--- src/rtl/sm3_msg_packer_if.sv ---
// Byte-stream in / SM3 word-out bus bundle for sm3_msg_packer.
// The master modport is the packer's view; the slave modport is the surrounding environment.
interface sm3_msg_packer_if;
  logic [7:0]  byte_d;
  logic        byte_vld;
  logic        byte_lst;
  logic        byte_rdy;
  logic [31:0] msg_inpt_d;
  logic [3:0]  msg_inpt_vld_byte;
  logic        msg_inpt_vld;
  logic        msg_inpt_lst;
  logic        msg_inpt_rdy;

  modport master (
    input  byte_d, byte_vld, byte_lst, msg_inpt_rdy,
    output byte_rdy, msg_inpt_d, msg_inpt_vld_byte, msg_inpt_vld, msg_inpt_lst
  );

  modport slave (
    output byte_d, byte_vld, byte_lst, msg_inpt_rdy,
    input  byte_rdy, msg_inpt_d, msg_inpt_vld_byte, msg_inpt_vld, msg_inpt_lst
  );
endinterface

--- src/rtl/sm3_msg_packer.sv ---
// Packs message bytes big-endian into 32-bit SM3 words with byte mask; optional SM3_PACKER_BYTE_CNT_EN adds msg_byte_cnt.
// Word valid 1 cycle after the completing byte; byte_rdy = !out_vld || msg_inpt_rdy, so a held word stalls all bytes.
module sm3_msg_packer (
  input  logic             clk,
  input  logic             rst,
  sm3_msg_packer_if.master bus
`ifdef SM3_PACKER_BYTE_CNT_EN
  ,
  output logic [60:0]      msg_byte_cnt
`endif
);

  typedef struct packed {
    logic [31:0] d;
    logic [3:0]  vb;
    logic        lst;
  } word_t;

  word_t       out_q;
  word_t       word_nxt;
  logic        out_vld;
  logic [23:0] acc;
  logic [1:0]  idx;
  logic        byte_acc;
  logic        word_acc;
  logic        complete;

  assign bus.byte_rdy = !out_vld || bus.msg_inpt_rdy;
  assign byte_acc     = bus.byte_vld && bus.byte_rdy;
  assign word_acc     = out_vld && bus.msg_inpt_rdy;
  assign complete     = byte_acc && ((idx == 2'd3) || bus.byte_lst);

  // Lanes at or beyond idx may hold stale bytes from an earlier word, so only lanes below idx come from acc.
  always_comb begin
    word_nxt     = '0;
    word_nxt.lst = bus.byte_lst;
    case (idx)
      2'd0: begin
        word_nxt.d  = {bus.byte_d, 24'h000000};
        word_nxt.vb = 4'b1000;
      end
      2'd1: begin
        word_nxt.d  = {acc[23:16], bus.byte_d, 16'h0000};
        word_nxt.vb = 4'b1100;
      end
      2'd2: begin
        word_nxt.d  = {acc[23:8], bus.byte_d, 8'h00};
        word_nxt.vb = 4'b1110;
      end
      default: begin
        word_nxt.d  = {acc, bus.byte_d};
        word_nxt.vb = 4'b1111;
      end
    endcase
  end

  always_ff @(posedge clk) begin
    if (rst) begin
      out_q   <= '0;
      out_vld <= 1'b0;
      acc     <= '0;
      idx     <= '0;
    end else if (complete) begin
      out_q   <= word_nxt;
      out_vld <= 1'b1;
      idx     <= '0;
    end else begin
      if (word_acc) begin
        out_vld <= 1'b0;
      end
      // A non-completing byte always has idx < 3.
      if (byte_acc) begin
        case (idx)
          2'd0:    acc[23:16] <= bus.byte_d;
          2'd1:    acc[15:8]  <= bus.byte_d;
          default: acc[7:0]   <= bus.byte_d;
        endcase
        idx <= idx + 2'd1;
      end
    end
  end

  assign bus.msg_inpt_d        = out_q.d;
  assign bus.msg_inpt_vld_byte = out_q.vb;
  assign bus.msg_inpt_lst      = out_q.lst;
  assign bus.msg_inpt_vld      = out_vld;

`ifdef SM3_PACKER_BYTE_CNT_EN
  logic        new_msg;
  logic [60:0] cnt;

  // new_msg starts set so the very first byte after reset loads 1.
  always_ff @(posedge clk) begin
    if (rst) begin
      cnt     <= '0;
      new_msg <= 1'b1;
    end else if (byte_acc) begin
      new_msg <= bus.byte_lst;
      if (new_msg) begin
        cnt <= 61'd1;
      end else if (cnt != {61{1'b1}}) begin
        cnt <= cnt + 61'd1;
      end
    end
  end

  assign msg_byte_cnt = cnt;
`endif

endmodule

--- src/flat_wrapper.sv ---
// flat-port wrapper written by rule: the top's interface ports become plain ports
module sm3_msg_packer_flat 
  (clk, rst, bus_byte_d, bus_byte_vld, bus_byte_lst, bus_msg_inpt_rdy, bus_byte_rdy, bus_msg_inpt_d, bus_msg_inpt_vld_byte, bus_msg_inpt_vld, bus_msg_inpt_lst);
  sm3_msg_packer_if bus_i ();
  input  logic clk;
  input  logic rst;
  input wire logic [$bits(bus_i.byte_d)-1:0] bus_byte_d;
  input wire logic [$bits(bus_i.byte_vld)-1:0] bus_byte_vld;
  input wire logic [$bits(bus_i.byte_lst)-1:0] bus_byte_lst;
  input wire logic [$bits(bus_i.msg_inpt_rdy)-1:0] bus_msg_inpt_rdy;
  output wire logic [$bits(bus_i.byte_rdy)-1:0] bus_byte_rdy;
  output wire logic [$bits(bus_i.msg_inpt_d)-1:0] bus_msg_inpt_d;
  output wire logic [$bits(bus_i.msg_inpt_vld_byte)-1:0] bus_msg_inpt_vld_byte;
  output wire logic [$bits(bus_i.msg_inpt_vld)-1:0] bus_msg_inpt_vld;
  output wire logic [$bits(bus_i.msg_inpt_lst)-1:0] bus_msg_inpt_lst;
  assign bus_i.byte_d = bus_byte_d;
  assign bus_i.byte_vld = bus_byte_vld;
  assign bus_i.byte_lst = bus_byte_lst;
  assign bus_i.msg_inpt_rdy = bus_msg_inpt_rdy;
  assign bus_byte_rdy = bus_i.byte_rdy;
  assign bus_msg_inpt_d = bus_i.msg_inpt_d;
  assign bus_msg_inpt_vld_byte = bus_i.msg_inpt_vld_byte;
  assign bus_msg_inpt_vld = bus_i.msg_inpt_vld;
  assign bus_msg_inpt_lst = bus_i.msg_inpt_lst;
  sm3_msg_packer u_core (.clk(clk), .rst(rst), .bus(bus_i));
endmodule
--- config.mk ---
export PLATFORM = asap7
export DESIGN_NAME = sm3_msg_packer_flat
export DESIGN_NICKNAME = d
export VERILOG_FILES = /design/src/rtl/sm3_msg_packer_if.sv /design/src/rtl/sm3_msg_packer.sv /design/src/flat_wrapper.sv
export SDC_FILE = /design/constraint.sdc
export NUM_CORES = 1
export LEC_CHECK = 0
export ABC_CLOCK_PERIOD_IN_PS = 280
export BUFFER_PORTS_ARGS = -buffer_cell BUFx4_ASAP7_75t_R
export CORE_UTILIZATION = 50
export CORNER = TC
export CTS_CLUSTER_DIAMETER = 5
export CTS_CLUSTER_SIZE = 24
export DETAILED_ROUTE_END_ITERATION = 16
export GPL_ROUTABILITY_DRIVEN = 1
export PLACE_DENSITY = 0.79
export SLEW_MARGIN = 15
export SYNTH_ARGS = -nofsm -noshare
export SYNTH_HDL_FRONTEND = slang
export SYNTH_SLANG_ARGS = --single-unit
--- constraint.sdc ---
# times in ps, capacitances in fF
create_clock -name clk -period 280 [get_ports clk]
set_input_delay 28 -clock clk [delete_from_list [all_inputs] [get_ports clk]]
set_output_delay 28 -clock clk [all_outputs]
set_load 1 [all_outputs]
# [Word level (Yosys, flattened, before mapping)]
# Index checks and enable logic that the tools add are counted.
[op_classes] n_addsub=1 mul=0 div_mod_pow=0 n_lt_le_gt_ge=0 n_eq_ne=3 n_shift=0 muxes=3 bitwise=2 reduce_logical=13
[ops] operator="case mux 36 bit (3 select lines)" n=1
[ops] operator="AND reduction 3 bit" n=3
[ops] operator="== test 2 bit (second input constant)" n=2
[ops] operator="OR reduction 2 bit" n=2
[ops] operator="logical AND 1 bit" n=3
[ops] operator="adder 2 x 1 -> 2 bit (second input constant)" n=1
[ops] operator="== test 2 x 1 -> 1 bit (second input constant)" n=1
[ops] operator="logical NOT 2 bit" n=1
[ops] operator="logical OR 1 bit" n=2
[ops] operator="2-to-1 mux 1 bit" n=2
[ops] operator="NOT 1 bit" n=2
[ops] operator="nonzero test 2 bit" n=1
[ops] operator="logical NOT 1 bit" n=1
[word_totals] reg_bits=64 latchBits=0 mem_bits_rw=0 romBits=0 input_bits=13 out_inout_bits=39 wordCells=30 n_memories=0

# [Depth between registers and ports, before layout]
# Gate-level depths: netlist (run 1).
[logic_depth] depth_word=6 ltp_mapped=7 depth_no_buf=4

# [Least setup slack after synthesis (run 1)]
# No wires, ideal clock.
[synth_timing] path_kind="register to register" start="register u_core.idx[1]" end="register u_core.acc[15]" setup_ps=20.1 arrival_time_ps=222.4 t_required_ps=259.9 setup_slack_ps=37.5 path_stages_with_launch=8 path_buffers=3 period_less_slack_ps=242.5 cell_sequence="DFFHQNx1 > INVx1 > BUFx3 > OR4x1 > BUFx6f > BUFx6f > NAND2x1 > OA211x2"
[synth_via] elab_chain_cells=5 elab_cells_between_ends=6 classes_between="eq/ne: 2; bitwise: 1; reduce/logical: 3"
[synth_rtl] element="start, declared" line="sm3_msg_packer.sv:23" rtl="logic [1:0] idx;"
[synth_rtl] element="start signal, assigned" line="sm3_msg_packer.sv:78" rtl="idx <= idx + 2'd1;"
[synth_rtl] element="== test 2 bit" line="sm3_msg_packer.sv:31" rtl="assign complete = byte_acc && ((idx == 2'd3) || bus.byte_lst);"
[synth_rtl] element="logical OR 1 bit" line="sm3_msg_packer.sv:31"
[synth_rtl] element="logical AND 1 bit" line="sm3_msg_packer.sv:31"
[synth_rtl] element="NOT 1 bit (no line)"
[synth_rtl] element="AND reduction 3 bit (no line) (*)"
[synth_rtl] element="end signal, assigned" line="sm3_msg_packer.sv:75" rtl="2'd1: acc[15:8] <= bus.byte_d;"
[synth_rtl] element="end, declared" line="sm3_msg_packer.sv:22" rtl="logic [23:0] acc;"
# Every way passes the cells marked *; elsewhere a longest branch is shown, timed or not.
# A chain may end at the register's enable or synchronous reset.

# [Worst setup path in the final report (run 1)]
[layout_timing] start="register u_core.idx[0]" end="register u_core.out_q, in the netlist u_core.bus.msg_inpt_d[23]"
[layout_via] elab_chain_cells=3 elab_cells_between_ends=7 classes_between="eq/ne: 3; mux: 1; reduce/logical: 3"
[layout_rtl] element="parallel branches: the longest is 3 deep, another holds case mux 36 bit (3 select lines)"
[layout_rtl] element="end signal, assigned" line="sm3_msg_packer.sv:64" rtl="out_q <= word_nxt;"
[layout_rtl] element="end, declared" line="sm3_msg_packer.sv:19" rtl="word_t out_q;"
# Several ways; the timed one is not identified.

==> metrics.csv, run 1 <==
stage,metric,value,unit
sta,holdWs,4.62,ps
floorplan,die_area,122,sq um
routing,vias_per_cell,6.69,
routing,ant_nets,0,
sta,hold_viol,0,
place,dp_slack,32.7,ps
min_path,hold_end,u_core.idx[1],
worst_setup_path,crit_start,u_core.idx[0],
clocking,cts_tree,done,
clocking,postCtsHoldBufs,10,
clocking,cts.sinks,64,
logic_synthesis,syn-cell-area,40.9,sq um
power_and_ir_drop,power.leakage,45.4,nW
logic_synthesis,yosysSeqAreaShare,45.6,%
power_and_ir_drop,pwr-share-clk,35.4,%
routing,drc_errors,0,
clocking,clk_root_buffer_cell,BUFx2,
logic_synthesis,synth.net_count,319,
power_and_ir_drop,p_int,0.000438,W
global_route,overflow,0,
sta,finalMaxSlewViolations,0,
worst_setup_path,crit_fanout,19,
logic_synthesis,synth_ff_type,DFFHQNx1,
sta,fin_ws,25.8,ps
cells_and_area,stdcell_area,49.2,sq um
min_path,holdPathStages,3,
floorplan,die-height,11.0,um
clocking,clkTransAtPathRegs,36,ps
power_and_ir_drop,power_frac_comb,15.1,%
routing,wl_m2,288,um
sta,clock_skew,5.85,ps
cells_and_area,nets,376,
sta,post-route-period-util,90.8,%
worst_setup_path,r2r_end,u_core.bus.msg_inpt_d[23],
worst_setup_path,rrSetupSlack,26,ps
floorplan,core_area,79.9,sq um
floorplan,io-pin-count,52,
worst_setup_path,worst_ep_arrival_time,316,ps
routing,wl_per_cell,1.73,um
global_route,grt_pass1_vias,2704,
min_path,min_from,rst,
run_status,status,completed,
place,dpl_cell_area,46.5,sq um
floorplan,initial_utilization,51.2,%
logic_synthesis,avgSynthCellArea,0.134,sq um
sta,worst_pin_slew,114,ps
clocking,clockBufferDepth,2,
worst_setup_path,slowest_stage,DFFHQNx1,
sta,max_freq,3930,MHz
place,place.port_buffers,51,
power_and_ir_drop,p_sw_share,26.5,%
logic_synthesis,synth.top_cell.area_share,45.6,%
cells_and_area,area_delta_synth_final,20.3,%
cells_and_area,drive_gt1_share,39.9,%
routing,wl,749,um
worst_setup_path,endpoint_kind,flop,
worst_setup_path,reg2regPathDepth,5,
power_and_ir_drop,seq_power_share,49.5,%
global_route,grt_max_degree,52,
logic_synthesis,synth.most_common_cell,DFFHQNx1,
logic_synthesis,synth-seq-cells,64,
min_path,worstHoldPathType,input pin to flop,
clocking,post-cts-setup-buffer-count,0,
global_route,track_usage,7.86,%
routing,drt-initial-drc-count,89,
clocking,cts_inserted_buffers,9,
worst_setup_path,start_kind,flop,
logic_synthesis,synth_warnings,1,
floorplan,rows,33,
worst_setup_path,reg2reg_from,u_core.idx[0],
logic_synthesis,synth_cell_types,23,
worst_setup_path,max_stage_delay,83,ps
power_and_ir_drop,p_sw,0.000157,W
power_and_ir_drop,ir_drop,3490,uV
place,gp_congestion,0.527,
routing,dr_wl_m4,65,um
logic_synthesis,netlist_top_cells_count,"64 x DFFHQNx1, 48 x OA211x2, 41 x INVx1, 34 x NAND2x1, 20 x AO21x1",
logic_synthesis,synth.area.top_cells,"DFFHQNx1 46%, OA211x2 14%, NAND2x1 7.3%",
logic_synthesis,yosys.area.top_type,DFFHQNx1,
sta,post-route-min-period,254,ps
logic_synthesis,synthArstFlopShare,0,%
job,maxCapViolCount,0,
worst_setup_path,cp_cell_sequence,NOR2x1 -> OAI21x1 -> BUFx3 -> OR3x1 -> OA211x2,
worst_setup_path,timing_worst_setup_path_type,flop to flop,
place,hpwl,502,um
power_and_ir_drop,power.density,12100,nW/um^2
clocking,cts_resized,0,
sta,finalSetupTns,0,ps
power_and_ir_drop,power,0.000595,W
routing,vias,2904,
clocking,cts_max_level,3,
clocking,clk_latency,64,ps
sta,slew_headroom,64.3,%
cells_and_area,antenna_cells,0,
floorplan,chipWidth,11.0,um
worst_setup_path,worstPathRequired,341,ps
global_route,grt_pass1_wl,1220,um
routing,dr.pass1.iters,4,
routing,wl_m3,359,um
sta,rsz0062_at_grt,false,
sta,setup_viol,0,
logic_synthesis,syn_inst,306,
[power by group through the flow]
stage                     registers [W]  clock network, W  logic (W)
final                          0.000294          0.000211  0.0000897
after global placement         0.000306                 0  0.0000866
after floorplan                0.000305                 0  0.0000641
after detailed placement       0.000306                 0  0.0000871
after CTS                      0.000294          0.000213  0.0000898
after global routing           0.000295          0.000223  0.0000943
[cell families (layout without fill, tap and decap cells)]
kind of cell / count (synthesis) / in the layout / share of synthesized area [%]
buffers and inverters: 68 / 130 / 10.3
AND/OR/NAND/NOR: 78 / 78 / 16.8
XOR/XNOR: 1 / 1 / 0.392
flip-flops: 64 / 64 / 45.6
AO/OA/AOI/OAI: 95 / 95 / 26.8
[how the worst max path moves through the flow]
stage | endpoint | cells after the start
floorplan | u_core.acc[15] | 7
global placement | u_core.acc[17] | 5
detailed placement | u_core.acc[21] | 5
CTS | u_core.acc[16] | 5
global route | u_core.acc[23] | 5
finish | u_core.bus.msg_inpt_d[23] | 5
[cell usage in the layout (no fill, tap or decap), types with 2 or more instances in the layout]
cell type	n
BUFx4	51
OA21x2	5
AO21x1	20
AND2x2	3
OR3x1	8
INVx3	2
NOR2x1	18
BUFx10	2
INVx1	41
AOI21x1	3
OR4x1	3
NAND2x1	34
AOI211x1	8
AO32x1	8
AND3x1	11
BUFx3	10
BUFx2	20
OAI21x1	2
DFFHQNx1	64
OA211x2	48
[per-layer routing]
| metal | up-vias | part of all wire, % | GRT usage (%) |
|---|---|---|---|
| M7 | - | 0 | 0 |
| M6 | 0 | 0 | 0 |
| M5 | 0 | 4.7 | 3.75 |
| M4 | 44 | 8.7 | 3.19 |
| M3 | 162 | 48 | 14.6 |
| M2 | 1537 | 38 | 17.2 |
| M1 | 1161 | - | - |
[area by class of cell]
cell class,count,area [sq um]
clock buffers,12,1.50
clock inverters,4,0.365
fillers,425,30.7
inverters,42,1.85
multi-input cells,174,18.0
flip-flops and latches,64,18.7
well taps,66,1.92
repair buffers,72,6.88
[through the flow]
stage,cells,util [%]
after detailed placement,407,58.3
final,434,61.6
after global routing,434,61.6
after floorplan,306,-
after global placement,407,58.3
after CTS,433,61.5
[state kept, by name (all words and copies together), names as in the netlist]
signal and count:
u_core.bus.msg_inpt_vld_byte 4, u_core.acc 24, u_core.bus.msg_inpt_vld 1, u_core.idx 2, u_core.bus.msg_inpt_lst 1, u_core.bus.msg_inpt_d 32
[worst max-delay path: cells and delay by family (launching register included)]
kind                   cells  cell delay [ps]
AOI/OAI and AO/OA          2               53
buffers and inverters      1               35
DFF                        1               83
and+or+nand+nor            2               73
Power figures use the tool's default switching activity.
==> run 2, diff against run 1 <==
CORE_UTILIZATION = 57   (was 50)
GPL_TIMING_DRIVEN = 0   (was unset)
PLACE_DENSITY = 0.88   (was 0.79)
==> metrics.csv, run 2 (same netlist as run 1, synthesis figures left out) <==
stage,metric,value,unit,change
power_and_ir_drop,p_int,0.000464,W,+6.0%
sta,max_freq,3870,MHz,-1.5%
cells_and_area,fillCellCount,357,,-16%
global_route,grt_pass1_wl,1310,um,+7.4%
floorplan,io-pin-count,52,,unchanged
global_route,track_usage,9.35,%,+1.5 points
place,hpwl,581,um,+16%
cells_and_area,antenna_cells,0,,unchanged
worst_setup_path,max_stage_delay,74,ps,-9 ps
floorplan,chipWidth,10.5,um,-5.2%
power_and_ir_drop,ir_drop,2980,uV,-15%
global_route,overflow,0,,unchanged
run_status,status,completed,,
clocking,clkTransAtPathRegs,34,ps,-2 ps
worst_setup_path,cp_num_buf_inv,3,,+2
clocking,cts.sinks,64,,unchanged
worst_setup_path,cp_cell_sequence,INVx2 -> OR4x1 -> BUFx3 -> BUFx3 -> NAND2x1 -> OA211x2,,
sta,hold_viol,0,,unchanged
routing,wl_m2,283,um,-1.7%
cells_and_area,layout_common_cells,"64 x DFFHQNx1, 50 x BUFx4, 48 x OA211x2",,
sta,slew_headroom,80.2,%,+16 points
clocking,cts_max_level,3,,unchanged
routing,dr.pass1.iters,4,,unchanged
sta,clock_skew,5.53,ps,-0.321 ps
cells_and_area,regArea,18.7,sq um,unchanged
power_and_ir_drop,p_sw_share,24.8,%,-1.6 points
power_and_ir_drop,seq_power_share,47.7,%,-1.8 points
routing,dr_wl_m4,85,um,+31%
clocking,cts_inserted_buffers,9,,unchanged
worst_setup_path,crit_fanout,10,,-9
power_and_ir_drop,power_frac_comb,15.6,%,+0.5 points
worst_setup_path,slowest_stage,DFFHQNx1,,
routing,ant_nets,0,,unchanged
floorplan,initial_utilization,58.0,%,+6.8 points
routing,vias,3026,,+4.2%
floorplan,die_area,110,sq um,-10%
cells_and_area,largest_register_ffs,32,,unchanged
global_route,grt_pass1_vias,2836,,+4.9%
cells_and_area,area_delta_synth_final,23.8,%,
cells_and_area,drive_gt1_share,42.3,%,+2.4 points
worst_setup_path,worst_ep_arrival_time,309,ps,-7 ps
worst_setup_path,timing_worst_setup_path_type,flop to flop,,
sta,post-route-min-period,258,ps,+3.94 ps
sta,rsz0062_at_grt,false,,
sta,worst_pin_slew,63.2,ps,-50.9 ps
sta,finalMaxSlewViolations,0,,unchanged
place,gp_congestion,0.541,,+2.7%
cells_and_area,final_common_cell,DFFHQNx1,,
place,place.port_buffers,50,,-2.0%
sta,setup_viol,0,,unchanged
routing,drt-initial-drc-count,100,,+12%
routing,wl_per_cell,1.80,um,+4.4%
cells_and_area,multiInputGateArea,18.0,sq um,unchanged
floorplan,die-height,10.5,um,-5.2%
power_and_ir_drop,power,0.000617,W,+3.7%
routing,wl,802,um,+7.1%
worst_setup_path,start_kind,flop,,
clocking,clk_root_buffer_cell,BUFx2,,
power_and_ir_drop,power.density,12200,nW/um^2,+0.76%
worst_setup_path,worstPathRequired,331,ps,-11 ps
worst_setup_path,cp_common_cell,BUFx3,,
cells_and_area,nets,391,,+4.0%
sta,finalSetupTns,0,ps,unchanged
floorplan,rows,31,,-6.1%
global_route,grt_max_degree,12,,-77%
worst_setup_path,critPathTopFamily,buffers and inverters,,
routing,wl_m3,396,um,+10%
power_and_ir_drop,p_sw,0.000153,W,-2.6%
clocking,post-cts-setup-buffer-count,0,,unchanged
clocking,clockBufferDepth,2,,unchanged
worst_setup_path,endpoint_kind,flop,,
job,maxCapViolCount,0,,unchanged
clocking,cts_tree,done,,
routing,drc_errors,0,,unchanged
floorplan,core_area,70.5,sq um,-12%
sta,post-route-period-util,92.2,%,+1.4 points
routing,vias_per_cell,6.80,,+1.6%
power_and_ir_drop,power.leakage,47.9,nW,+5.6%
min_path,worstHoldPathType,input pin to flop,,
clocking,clk_latency,63,ps,about the same
power_and_ir_drop,pwr-share-clk,36.7,%,+1.3 points
## run 2: cell types whose count changed in the layout (fill, tap and decap cells not counted)
cell,previous run,this run
BUFx4f,0,4
BUFx10,2,3
BUFx2,20,33
BUFx3,10,7
BUFx6f,0,4
BUFx4,51,50
INVx3,2,0
INVx6,1,0
## run 2: area by class of cell
| type | count | share of cell area (%) |
|---|---|---|
| Inverter | 42 | 3.66 |
| Clock buffer | 15 | 3.83 |
| Clock inverter | 1 | 0.201 |
| Tap cell | 62 | 3.57 |
| Timing Repair Buffer | 61 | 11.7 |
| Sequential cell | 64 | 36.8 |
| Multi-Input combinational cell | 174 | 35.5 |
| Buffer | 26 | 4.69 |
## run 2: final timing paths
| path | start | to | slack (ps) | cells past startpoint |
|---|---|---|---|---|
| max reg2reg | u_core.idx[0] | u_core.acc[23] | 22 | 6 |
| min | bus_byte_d[7] | u_core.bus.msg_inpt_d[7] | 11 | 3 |
| min reg2reg | u_core.bus.msg_inpt_d[24] | u_core.bus.msg_inpt_d[24] | 57 | 1 |
| max | u_core.idx[0] | u_core.acc[23] | 22 | 6 |
## run 2: metal layers
metal / part of all wire [%] / GRT usage, %
M4: 11 / 2.94
M7: 0 / 0
M2: 35 / 20.1
M3: 49 / 18.6
M5: 4.6 / 4.13
M6: 0 / 0
## run 2: stage by stage
step | utilization, % | instance area, sq um | worst slack (ps) | hold WS, ps | instances
2_1_floorplan | - | 40.9 | 37.5 | 23.7 | 306
3_3_place_gp | 67.8 | 47.8 | 26.1 | 51.5 | 418
3_5_place_dp | 67.8 | 47.8 | 24.5 | 52.2 | 418
4_1_cts | 71.8 | 50.7 | 23.1 | 8.93 | 445
5_1_grt | 71.8 | 50.7 | 16.6 | 6.14 | 445
6_report | 71.8 | 50.7 | 21.9 | 11.1 | 445
## run 2: worst register-to-register path, stage by stage (launching register included)
cell and delay (ps):
DFFHQNx1 74, INVx2 29, OR4x1 43, BUFx3 28
BUFx3 32, NAND2x1 14, OA211x2 27
## run 2: power by group through the flow
stage | sequential [W] | combinational [W] | clock (W)
2_1_floorplan | 0.000305 | 0.0000641 | 0
3_3_place_gp | 0.000306 | 0.0000923 | 0
3_5_place_dp | 0.000306 | 0.0000933 | 0
4_1_cts | 0.000294 | 0.0000963 | 0.000228
5_1_grt | 0.000295 | 0.000101 | 0.000236
6_report | 0.000294 | 0.0000962 | 0.000227
## run 2: repair_timing
item	4_1_cts	5_1_grt
setup endpoints to repair	0	0
resized for setup	0	0
hold buffers	11	0
hold endpoints to repair	12	0
==> run 3, diff against run 2 <==
==> constraint.sdc (replaced) <==
# times in ps, capacitances in fF
create_clock -name clk -period 280 [get_ports clk]
set_input_delay 14 -clock clk [delete_from_list [all_inputs] [get_ports clk]]
set_output_delay 14 -clock clk [all_outputs]
set_load 1 [all_outputs]
==> metrics.csv, run 3 (same netlist as run 1, synthesis figures left out) <==
stage,metric,value,unit,change
sta,rsz0062_at_grt,false,,
cells_and_area,antenna_cells,0,,unchanged
global_route,grt_pass1_wl,1350,um,+2.7%
worst_setup_path,max_stage_delay,74,ps,about the same
power_and_ir_drop,power.leakage,48.6,nW,+1.4%
sta,post-route-min-period,259,ps,+0.650 ps
min_path,holdPathStages,4,,+1
routing,dr.pass1.iters,4,,unchanged
clocking,cts_resized,0,,unchanged
sta,clock_skew,5.76,ps,+0.238 ps
clocking,cts.sinks,64,,unchanged
place,post-place-cells,418,,unchanged
sta,slew_headroom,79.1,%,-1.1 points
cells_and_area,largest_register_ffs,32,,unchanged
min_path,worstHoldPathType,input pin to flop,,
cells_and_area,finalNonFillerCells,455,,+2.2%
power_and_ir_drop,power.density,12100,nW/um^2,-0.99%
worst_setup_path,reg2regPathDepth,6,,unchanged
routing,wl_m3,410,um,+3.5%
floorplan,initial_utilization,58.0,%,unchanged
clocking,clockBufferDepth,2,,unchanged
place,dpl_cell_area,47.8,sq um,unchanged
clocking,cts_max_level,3,,unchanged
place,gp_congestion,0.541,,unchanged
cells_and_area,area_delta_synth_final,25.6,%,
clocking,postCtsHoldBufs,19,,+8
worst_setup_path,reg2reg_from,u_core.idx[0],,
floorplan,chipWidth,10.5,um,unchanged
worst_setup_path,slowest_stage,DFFHQNx1,,
clocking,clk_root_buffer_cell,BUFx2,,
routing,drt-initial-drc-count,87,,-13%
sta,hold_viol,0,,unchanged
clocking,cts_inserted_buffers,9,,unchanged
place,dp_slack,24.5,ps,unchanged
global_route,grt_pass1_vias,2879,,+1.5%
global_route,track_usage,9.62,%,+0.27 points
routing,vias,3109,,+2.7%
routing,dr_wl_m4,89,um,+4.7%
worst_setup_path,rrSetupSlack,21,ps,about the same
worst_setup_path,timing_worst_setup_path_type,flop to flop,,
worst_setup_path,cp_common_cell,BUFx3,,
place,place.port_buffers,50,,unchanged
min_path,min_from,bus_byte_lst,,
cells_and_area,drive_gt1_share,43.8,%,+1.5 points
sta,finalMaxSlewViolations,0,,unchanged
run_status,status,completed,,
sta,post-route-period-util,92.4,%,+0.23 points
floorplan,io-pin-count,52,,unchanged
clocking,clk_latency,63,ps,about the same
clocking,clkTransAtPathRegs,34,ps,about the same
power_and_ir_drop,ir_drop,2970,uV,-0.25%
cells_and_area,layout_common_cells,"64 x DFFHQNx1, 50 x BUFx4, 48 x OA211x2",,
sta,max_freq,3860,MHz,-0.25%
sta,finalSetupTns,0,ps,unchanged
floorplan,core_area,70.5,sq um,unchanged
global_route,overflow,0,,unchanged
routing,ant_nets,0,,unchanged
floorplan,die-height,10.5,um,unchanged
min_path,hold_end,u_core.bus.msg_inpt_lst,,
global_route,grt_max_degree,12,,unchanged
cells_and_area,stdcell_area,51.4,sq um,+1.4%
worst_setup_path,worstPathRequired,331,ps,about the same
clocking,post-cts-setup-buffer-count,0,,unchanged
sta,fin_ws,21.3,ps,-0.650 ps
cells_and_area,fillCellCount,348,,-2.5%
cells_and_area,final_common_cell,DFFHQNx1,,
worst_setup_path,endpoint_kind,flop,,
worst_setup_path,r2r_end,u_core.acc[23],,
routing,vias_per_cell,6.83,,+0.48%
sta,worst_pin_slew,66.7,ps,+3.49 ps
floorplan,rows,31,,unchanged
cells_and_area,nets,401,,+2.6%
routing,wl,826,um,+3.0%
worst_setup_path,crit_fanout,10,,unchanged
routing,wl_per_cell,1.82,um,+0.73%
routing,drc_errors,0,,unchanged
floorplan,die_area,110,sq um,unchanged
worst_setup_path,start_kind,flop,,
place,hpwl,581,um,unchanged
routing,wl_m2,289,um,+2.1%
cells_and_area,final_util,72.9,%,+1.0 points
job,maxCapViolCount,0,,unchanged
sta,setup_viol,0,,unchanged
worst_setup_path,worst_ep_arrival_time,309,ps,about the same
clocking,cts_tree,done,,
worst_setup_path,cp_cell_sequence,INVx2 -> OR4x1 -> BUFx3 -> BUFx3 -> NAND2x1 -> OA211x2,,
run 3: cell types whose count changed in the layout (fill, tap and decap cells not counted), sizes merged:
cell / before / now
BUF: 102 / 112
run 3: metrics by stage:
step,hold slack [ps],power [W]
2_1_floorplan,9.69,0.000369
3_3_place_gp,37.5,0.000398
3_5_place_dp,38.2,0.000399
4_1_cts,0.378,0.000621
5_1_grt,2.59,0.000634
6_report,3.14,0.000620
run 3: layer usage:
metal / global-route usage (%) / vias up / share of wire (%)
M1: - / 1211 / -
M2: 20.8 / 1653 / 35
M3: 19.2 / 198 / 50
M4: 2.94 / 47 / 11
M5: 4.13 / 0 / 4.2
M6: 0 / 0 / 0
M7: 0 / - / 0
run 3: worst max-delay path by stage:
stage                              from        endpoint  depth (start not counted)
after floorplan           u_core.idx[1]  u_core.acc[15]                          7
after global placement    u_core.idx[0]  u_core.acc[23]                          6
after detailed placement  u_core.idx[0]  u_core.acc[23]                          6
after CTS                 u_core.idx[0]  u_core.acc[23]                          6
after global routing      u_core.idx[0]  u_core.acc[23]                          6
final                     u_core.idx[0]  u_core.acc[23]                          6
run 3: critical path: cells and delay by family (launching register included):
kind | cells | cell delay (ps)
DFF | 1 | 74
buffers and inverters | 3 | 87
AOI/OAI and AO/OA | 1 | 27
and+or+nand+nor | 2 | 56
run 3: final cells by class:
class / instances / area [sq um] / share of cell area [%]
clock inverters: 1 / 0.102 / 0.199
flip-flops and latches: 64 / 18.7 / 36.3
clock buffers: 15 / 1.94 / 3.77
multi-input cells: 174 / 18.0 / 35.0
well taps: 62 / 1.81 / 3.52
repair buffers: 71 / 6.63 / 12.9
plain buffers: 26 / 2.38 / 4.63
inverters: 42 / 1.85 / 3.60
run 3: power breakdown:
group	internal [W]	switching [W]
Combinational	0.0000521	0.0000467
Sequential	0.000286	0.00000779
Clock	0.000127	0.0000998
Total	0.000466	0.000154
